===== src/rtl/counter_pkg.sv =====
// counter_pkg
//    Shared sizing and limit constants for the 4-bit up/down counter slice.
//    WIDTH : counter width in bits
//    Q_MAX : upper limit (increment wraps or saturates here)
//    Q_MIN : lower limit (decrement wraps or saturates here)
package counter_pkg;

   localparam int WIDTH = 4;

   typedef logic [WIDTH-1:0] cnt_t;

   localparam cnt_t Q_MAX = 4'hF;
   localparam cnt_t Q_MIN = 4'h0;

endpackage : counter_pkg


===== src/rtl/inc_dec4.sv =====
// inc_dec4
//    Purely combinational next-value and limit detect for one counter stage.
//    a        : current counter value
//    up       : 1 = increment, 0 = decrement
//    s        : a+1 or a-1, modulo 2**WIDTH
//    at_limit : a is at the limit for the selected direction
//               (Q_MAX when counting up, Q_MIN when counting down)
module inc_dec4
   import counter_pkg::*;
(
   input  logic [WIDTH-1:0] a,
   input  logic             up,
   output logic [WIDTH-1:0] s,
   output logic             at_limit
);

   always_comb begin
      s        = a;
      at_limit = 1'b0;
      if (up) begin
         s        = a + cnt_t'(1);
         at_limit = (a == Q_MAX);
      end else begin
         s        = a - cnt_t'(1);
         at_limit = (a == Q_MIN);
      end
   end

endmodule : inc_dec4


===== src/rtl/counter_inc_dec4.sv =====
// counter_inc_dec4
//    Cascadable 4-bit up/down counter with parallel load, optional
//    saturation, a one-cycle terminal-count pulse and a sticky overflow flag.
//    clk      : clock, all state updates on the rising edge
//    rst_n    : asynchronous active-low reset
//    en       : count enable
//    cin      : cascade enable from the lower stage (step needs en & cin)
//    up       : direction, 1 = increment, 0 = decrement
//    load     : synchronous parallel load (highest priority)
//    din      : load value
//    sat      : 1 = saturate at the limits, 0 = wrap modulo 16
//    clr_ovf  : clears the sticky overflow flag (a same-cycle event wins)
//    q        : counter value
//    cout_inc : combinational carry out, feeds the next stage's cin
//    cout_dec : combinational borrow out, feeds the next stage's cin
//    tc       : registered pulse, high the cycle after a wrap/saturation event
//    ovf      : sticky flag set by any wrap/saturation event
module counter_inc_dec4
   import counter_pkg::*;
(
   input  logic             clk,
   input  logic             rst_n,
   input  logic             en,
   input  logic             cin,
   input  logic             up,
   input  logic             load,
   input  logic [WIDTH-1:0] din,
   input  logic             sat,
   input  logic             clr_ovf,
   output logic [WIDTH-1:0] q,
   output logic             cout_inc,
   output logic             cout_dec,
   output logic             tc,
   output logic             ovf
);

   cnt_t q_reg, q_next;
   logic tc_reg, tc_next;
   logic ovf_reg, ovf_next;

   cnt_t step_val;
   logic at_limit;
   logic step;
   logic limit_evt;

   inc_dec4 u_inc_dec4 (
      .a        (q_reg),
      .up       (up),
      .s        (step_val),
      .at_limit (at_limit)
   );

   always_comb begin
      step      = en & cin & ~load;
      // A step taken at a limit is an event whether it wraps or saturates.
      limit_evt = step & at_limit;

      q_next = q_reg;
      if (load) begin
         q_next = din;
      end else if (step && !(sat && at_limit)) begin
         q_next = step_val;
      end

      tc_next  = limit_evt;
      // Set dominates clear so a colliding event is never lost.
      ovf_next = limit_evt | (ovf_reg & ~clr_ovf);
   end

   always_ff @(posedge clk or negedge rst_n) begin
      if (!rst_n) begin
         q_reg   <= Q_MIN;
         tc_reg  <= 1'b0;
         ovf_reg <= 1'b0;
      end else begin
         q_reg   <= q_next;
         tc_reg  <= tc_next;
         ovf_reg <= ovf_next;
      end
   end

   // Carry/borrow stay unregistered so stages chain within one cycle; rst_n
   // gates them so a stage in reset cannot step its neighbour.
   assign cout_inc = rst_n & en & cin &  up & (q_reg == Q_MAX) & ~load;
   assign cout_dec = rst_n & en & cin & ~up & (q_reg == Q_MIN) & ~load;

   assign q   = q_reg;
   assign tc  = tc_reg;
   assign ovf = ovf_reg;

endmodule : counter_inc_dec4


===== config.mk =====
export PLATFORM = ihp-sg13g2
export DESIGN_NAME = counter_inc_dec4
export DESIGN_NICKNAME = d
export VERILOG_FILES = /design/src/rtl/counter_pkg.sv /design/src/rtl/inc_dec4.sv /design/src/rtl/counter_inc_dec4.sv
export SDC_FILE = /design/constraint.sdc
export NUM_CORES = 1
export LEC_CHECK = 0
export BUFFER_PORTS_ARGS = -buffer_cell sg13g2_buf_2
export CORE_AREA = 20 20 83 86
export CTS_BUF_LIST = sg13g2_buf_16
export DETAILED_ROUTE_END_ITERATION = 8
export DIE_AREA = 0 0 103 106
export GPL_TIMING_DRIVEN = 0
export PLACE_DENSITY_LB_ADDON = 0.25
export SLEW_MARGIN = 40
export SYNTH_ARGS = -nofsm -noshare
export SYNTH_HDL_FRONTEND = slang
export SYNTH_SLANG_ARGS = --single-unit

===== constraint.sdc =====
create_clock -name clk -period 1 [get_ports clk]
set_input_delay 0.2 -clock clk [delete_from_list [all_inputs] [get_ports clk]]
set_output_delay 0.2 -clock clk [all_outputs]
set_load 0.03 [all_outputs]

==> flow_summary.json, run 1 <==
{
  "status": "complete, but fails checks",
  "violations": "setup timing",
  "critPathLaunchType": "flip-flop",
  "gr-total-overflow": 0,
  "min-delay-start": "clr_ovf",
  "die_height_um": 106,
  "tns_ns": -0.3131,
  "max-slew-margin-rel_pct": 92.96,
  "cts_root_buf": "buf_16",
  "hold_path_class": "in -> reg",
  "max_freq_ghz": 0.8951,
  "grt_max_degree": 9,
  "clk_latency_ns": 0.12,
  "grt_antenna_before_repair": 0,
  "period_share_pct": 111.7,
  "setup_viol": 5,
  "grt_use_total_pct": 3.025,
  "core_sq_um": 3774,
  "syn-cell-area_sq_um": 818.3,
  "cp_max_fo": 6,
  "io_buffers": 19,
  "utilization_pct": 34.90,
  "drt_iter0_drc": 25,
  "syn_nets": 71,
  "report.final.slew_viol_count": 0,
  "rows": 16,
  "cts.sink_count": 6,
  "vias_per_cell": 5.653,
  "fanout_violations": 0,
  "ys_seq_area_share_pct": 35.93,
  "tap_cells": 0,
  "areaGrowthSynthToFinish_pct": 60.98,
  "synth-seq-cells": 6,
  "grtUsagemetal4_pct": 0,
  "hold_viol_final": 0,
  "cts_tree": "built",
  "drv.max_cap_violation_count": 0,
  "dp_hpwl_um": 1615,
  "die_width_um": 103,
  "routed_wirelength_um": 2236,
  "clockBufferDepth": 2,
  "largest_reg_flops": 4,
  "drt_first_pass_iters": 4,
  "gp_congestion": 0.5197,
  "holdWs_ns": 0.2199,
  "worst_pin_slew_ns": 0.1766,
  "syn-instance-count": 59,
  "n_antenna_cell": 0,
  "critical_path_arrival_ns": 0.92,
  "vias": 554,
  "total_power_mw": 1.129,
  "timing.critical_path.to_type": "output pin",
  "grt_pass1_wl_um": 3513,
  "grt_pass1_vias": 569,
  "clkTransAtPathRegs_ns": 0.02,
  "ios": 20,
  "rsz0062_at_grt": "true",
  "synth_area_per_cell_sq_um": 13.87,
  "wire_per_inst_um": 22.82,
  "hold_buffers": 0,
  "reg2reg_from": "q[1]",
  "timing.final.ws_setup_ns": -0.1172,
  "grt_util_metal2_pct": 8.184,
  "ir_worst_vdd_uv": 1671,
  "yosysUniqueCellTypes": 22,
  "nets": 111,
  "required_ns": 0.80,
  "skew_ns": 0.0005423,
  "ys_warn_count": 1,
  "critPathLaunch": "q[1]",
  "post-route-min-period_ns": 1.117,
  "post-route-drc-count": 0,
  "ant_nets": 0,
  "drive_gt1_share_pct": 38.78,
  "start_util_pct": 21.68,
  "p_leak_nw": 160.4,
  "die_area_sq_um": 10920,
  "metal3_usage_pct": 4.477,
  "powerDensity_nw_per_um2": 856.8,
  "cts_buffers": 3,
  "top_usage_layer": "Metal2",
  "htree_levels": 1,
  "crit_type": "reg -> out"
}
-- critical path: stages (launching register included) --
cell and delay [ns]:
dfrbpq_2 0.18, buf_8 0.08, nor4_2 0.17, and2_1 0.14, and3_2 0.15, buf_8 0.08
-- synthesized netlist by cell type (all sizes together) --
cell type	n	area share (%)
a22oi	3	4.0
o21ai	4	4.4
or2	2	2.2
nand3	5	5.5
and2	1	1.1
dfrbpq	6	36
nor4	3	5.3
inv	3	2.0
and3	4	6.2
nand4	2	2.7
nor3	3	3.3
nand2b	3	3.3
nor2b	4	4.4
nand2	7	6.7
nor2	3	2.7
buf	2	3.8
a21oi	1	1.1
xor2	1	1.8
a221oi	2	3.5
-- through the flow --
step	instances	setup WS (ns)	instance area [sq um]
after floorplan	59	0.008065	821.9
after global placement	78	-0.1151	994.3
after detailed placement	82	-0.2233	1023
after CTS	95	-0.1219	1310
after global routing	98	-0.1792	1317
final	98	-0.1172	1317
-- placed cells by master (no fill, tap or decap) --
| cell | netlist | final |
|---|---|---|
| a21oi_1 | 1 | 1 |
| dfrbpq_1 | 6 | 3 |
| dfrbpq_2 | 0 | 3 |
| buf_2 | 0 | 21 |
| buf_1 | 1 | 13 |
| nor2_1 | 3 | 1 |
| nor2b_1 | 4 | 4 |
| nor4_1 | 2 | 1 |
| nand2_2 | 1 | 2 |
| buf_8 | 1 | 3 |
| nand3_1 | 5 | 5 |
| nand2b_2 | 0 | 1 |
| nand4_1 | 2 | 2 |
| and2_1 | 1 | 1 |
| xor2_1 | 1 | 1 |
| a221oi_1 | 2 | 2 |
| nand2b_1 | 3 | 2 |
| nor2_2 | 0 | 2 |
| a22oi_1 | 3 | 3 |
| and3_1 | 4 | 3 |
| and3_2 | 0 | 1 |
| buf_16 | 0 | 3 |
| inv_1 | 3 | 4 |
| o21ai_1 | 4 | 4 |
| nor3_1 | 3 | 3 |
| or2_1 | 2 | 2 |
| nand2_1 | 6 | 5 |
| nor4_2 | 1 | 2 |
-- what timing repair did --
item                                    4_1_cts  5_1_grt
setup buffers                                10        6
pin swaps                                     4        7
endpoints found under the setup margin        8        6
gates resized for setup                      16        6
-- final cells by class --
| cell class | instances | area, sq um |
|---|---|---|
| plain buffers | 1 | 7.258 |
| clock buffers | 3 | 136.1 |
| clock inverters | 1 | 5.443 |
| fillers | 263 | 2457 |
| inverters | 3 | 16.33 |
| multi-input cells | 48 | 504.4 |
| flip-flops and latches | 6 | 299.4 |
| repair buffers | 36 | 348.4 |
-- cell families after synthesis --
kind of cell	Yosys count	share of synthesized area, %
xor+xnor	1	1.774
simple gates	37	43.47
flops	6	35.93
buf+inv	5	5.766
compound gates	10	13.07
-- metal layers --
layer / part of all wire (%) / routed length [um]
Metal5: 0 / 0
Metal3: 46 / 1038
Metal2: 52 / 1171
Metal4: 1.1 / 25
-- path summary, 6_finish.rpt --
check,endpoint,cells past startpoint,slack (ns)
worst max-delay path,cout_dec,5,-0.12
worst min-delay path,ovf,2,0.22
worst max register to register,q[1],8,-0.05
worst min register to register,ovf,2,0.30
max in group asynchronous,q[2],1,0.65
min in group asynchronous,q[0],1,0.33
-- where the power goes --
part	total (mW)	internal, mW	switching, mW
clock	0.542	0.438	0.104
combinational	0.206	0.0967	0.109
sequential	0.380	0.360	0.0205
total	1.13	0.895	0.234
No activity file was read; power rests on OpenSTA's default activity.
==> run 2, diff against run 1 <==
==> constraint.sdc (replaced) <==
create_clock -name clk -period 1.2 [get_ports clk]
set_input_delay 0.24 -clock clk [delete_from_list [all_inputs] [get_ports clk]]
set_output_delay 0.24 -clock clk [all_outputs]
set_load 0.03 [all_outputs]
==> flow_summary.json, run 2 (synthesis results as in run 1) <==
{
  "period_share_pct": 97.40,
  "drt_first_pass_iters": 4,
  "hold_viol_final": 0,
  "ant_nets": 0,
  "worst_pin_slew_ns": 0.1936,
  "ios": 20,
  "rows": 16,
  "status": "finished clean",
  "p_leak_nw": 161.3,
  "routed_wirelength_um": 2163,
  "critPathLaunchType": "flip-flop",
  "timing.critical_path.to_type": "output pin",
  "pre_cts_ws_ns": -0.05690,
  "nets": 108,
  "wire_per_inst_um": 23.01,
  "clkTransAtPathRegs_ns": 0.02,
  "tns_ns": 0,
  "grt_pass1_vias": 565,
  "reg2reg_from": "q[0]",
  "start_util_pct": 21.68,
  "final_cell_mix": "buf_2, buf_1, nand2_1",
  "grt_max_degree": 9,
  "n_antenna_cell": 0,
  "worstSetupEndpoint": "cout_dec",
  "skew_ns": 0.0008668,
  "drt_iter0_drc": 29,
  "core_sq_um": 3774,
  "areaGrowthSynthToFinish_pct": 56.99,
  "gr-total-overflow": 0,
  "ir_worst_vdd_uv": 2592,
  "die_height_um": 106,
  "cpMaxStageDelayCell": "dfrbpq_2",
  "vias_per_cell": 5.479,
  "post-route-min-period_ns": 1.169,
  "tap_cells": 0,
  "cts_root_buf": "buf_16",
  "dp_hpwl_um": 1650,
  "clockBufferDepth": 2,
  "io_buffers": 19,
  "reg2regPathDepth": 7,
  "slowest_delay_ns": 0.20,
  "gp_congestion": 0.5225,
  "grt_use_total_pct": 2.977,
  "cp_max_fo": 7,
  "rrSetupSlack_ns": 0.06,
  "powerDensity_nw_per_um2": 730.5,
  "vias": 515,
  "max_freq_ghz": 0.8556,
  "die_width_um": 103,
  "fanout_violations": 0,
  "metal2_length_um": 1173,
  "cts_tree": "built",
  "grt_pass1_wl_um": 3513,
  "fill_cells": 269,
  "max-slew-margin-rel_pct": 92.28,
  "clk_latency_ns": 0.12,
  "mostFrequentLayoutCell": "buf_2",
  "wl_metal3_um": 984,
  "htree_levels": 1,
  "routed-wl-metal4_um": 5,
  "drive_gt1_share_pct": 32.98,
  "cts_buffers": 3,
  "critical_path_arrival_ns": 0.93,
  "crit_type": "reg -> out",
  "timing.final.ws_setup_ns": 0.03122,
  "cts.sink_count": 6,
  "drv.max_cap_violation_count": 0,
  "grt_antenna_before_repair": 0,
  "rsz0062_at_grt": "true",
  "setup_viol": 0,
  "required_ns": 0.96,
  "critPathLaunch": "q[0]",
  "largest_reg_flops": 4,
  "post-route-drc-count": 0,
  "report.final.slew_viol_count": 0,
  "crit_chain": "buf_16 -> nor4_2 -> and2_1 -> and3_1 -> buf_8",
  "die_area_sq_um": 10920,
  "hold_path_class": "in -> reg",
  "r2r_end": "q[1]"
}
## run 2: changes by cell type in the layout (fill, tap and decap cells not counted), sizes merged
| cell | delta |
|---|---|
| buf | -3 |
| inv | -1 |
## run 2: worst min path at each step
stage	from	end	cells after the start
after floorplan	clr_ovf	ovf	1
after global placement	ovf	ovf	2
after detailed placement	ovf	ovf	2
after CTS	clr_ovf	ovf	2
after global routing	clr_ovf	ovf	2
final	clr_ovf	ovf	2
## run 2: power by group
group          internal, mW  switching [mW]  total [mW]
combinational        0.0869          0.0864       0.173
clock                 0.363          0.0828       0.445
sequential            0.300          0.0197       0.320
total                 0.749           0.189       0.938
## run 2: critical path, delay by kind of cell, from the launching register on
| kind | cells | cell delay [ns] |
|---|---|---|
| AND/OR/NAND/NOR | 3 | 0.43 |
| flip-flops | 1 | 0.20 |
| buffers and inverters | 2 | 0.17 |
## run 2: layer usage
metal   vias to the layer above  track usage [%]  share of wire (%)
Metal1                      289                -                  -
Metal2                      222            7.586                 54
Metal3                        4            4.740                 45
Metal4                        0                0               0.23
Metal5                        -                0                  0
## run 2: area by class of cell
class	instances	area, sq um	share of cell area (%)
multi-input cells	48	480.8	37.43
repair buffers	33	344.7	26.84
flip-flops and latches	6	299.4	23.30
clock buffers	3	136.1	10.59
inverters	3	16.33	1.271
plain buffers	1	7.258	0.5650
## run 2: metrics by stage
step / power, mW / area (sq um) / cells / utilization (%) / hold WS [ns]
4_1_cts: 0.9248 / 1245 / 91 / 32.98 / 0.2559
5_1_grt: 0.9776 / 1285 / 94 / 34.04 / 0.2722
3_5_place_dp: 0.4595 / 1020 / 82 / 27.02 / 0.2934
3_3_place_gp: 0.4523 / 990.7 / 78 / 26.25 / 0.2872
6_report: 0.9384 / 1285 / 94 / 34.04 / 0.2612
2_1_floorplan: 0.4017 / 818.3 / 59 / - / 0.3138
## run 2: what timing repair did
item	4_1_cts	5_1_grt
pin swaps	3	3
setup buffers	7	4
gates resized for setup	9	5
endpoints found under the hold margin	0	0
hold buffers	0	0
endpoints found under the setup margin	2	4
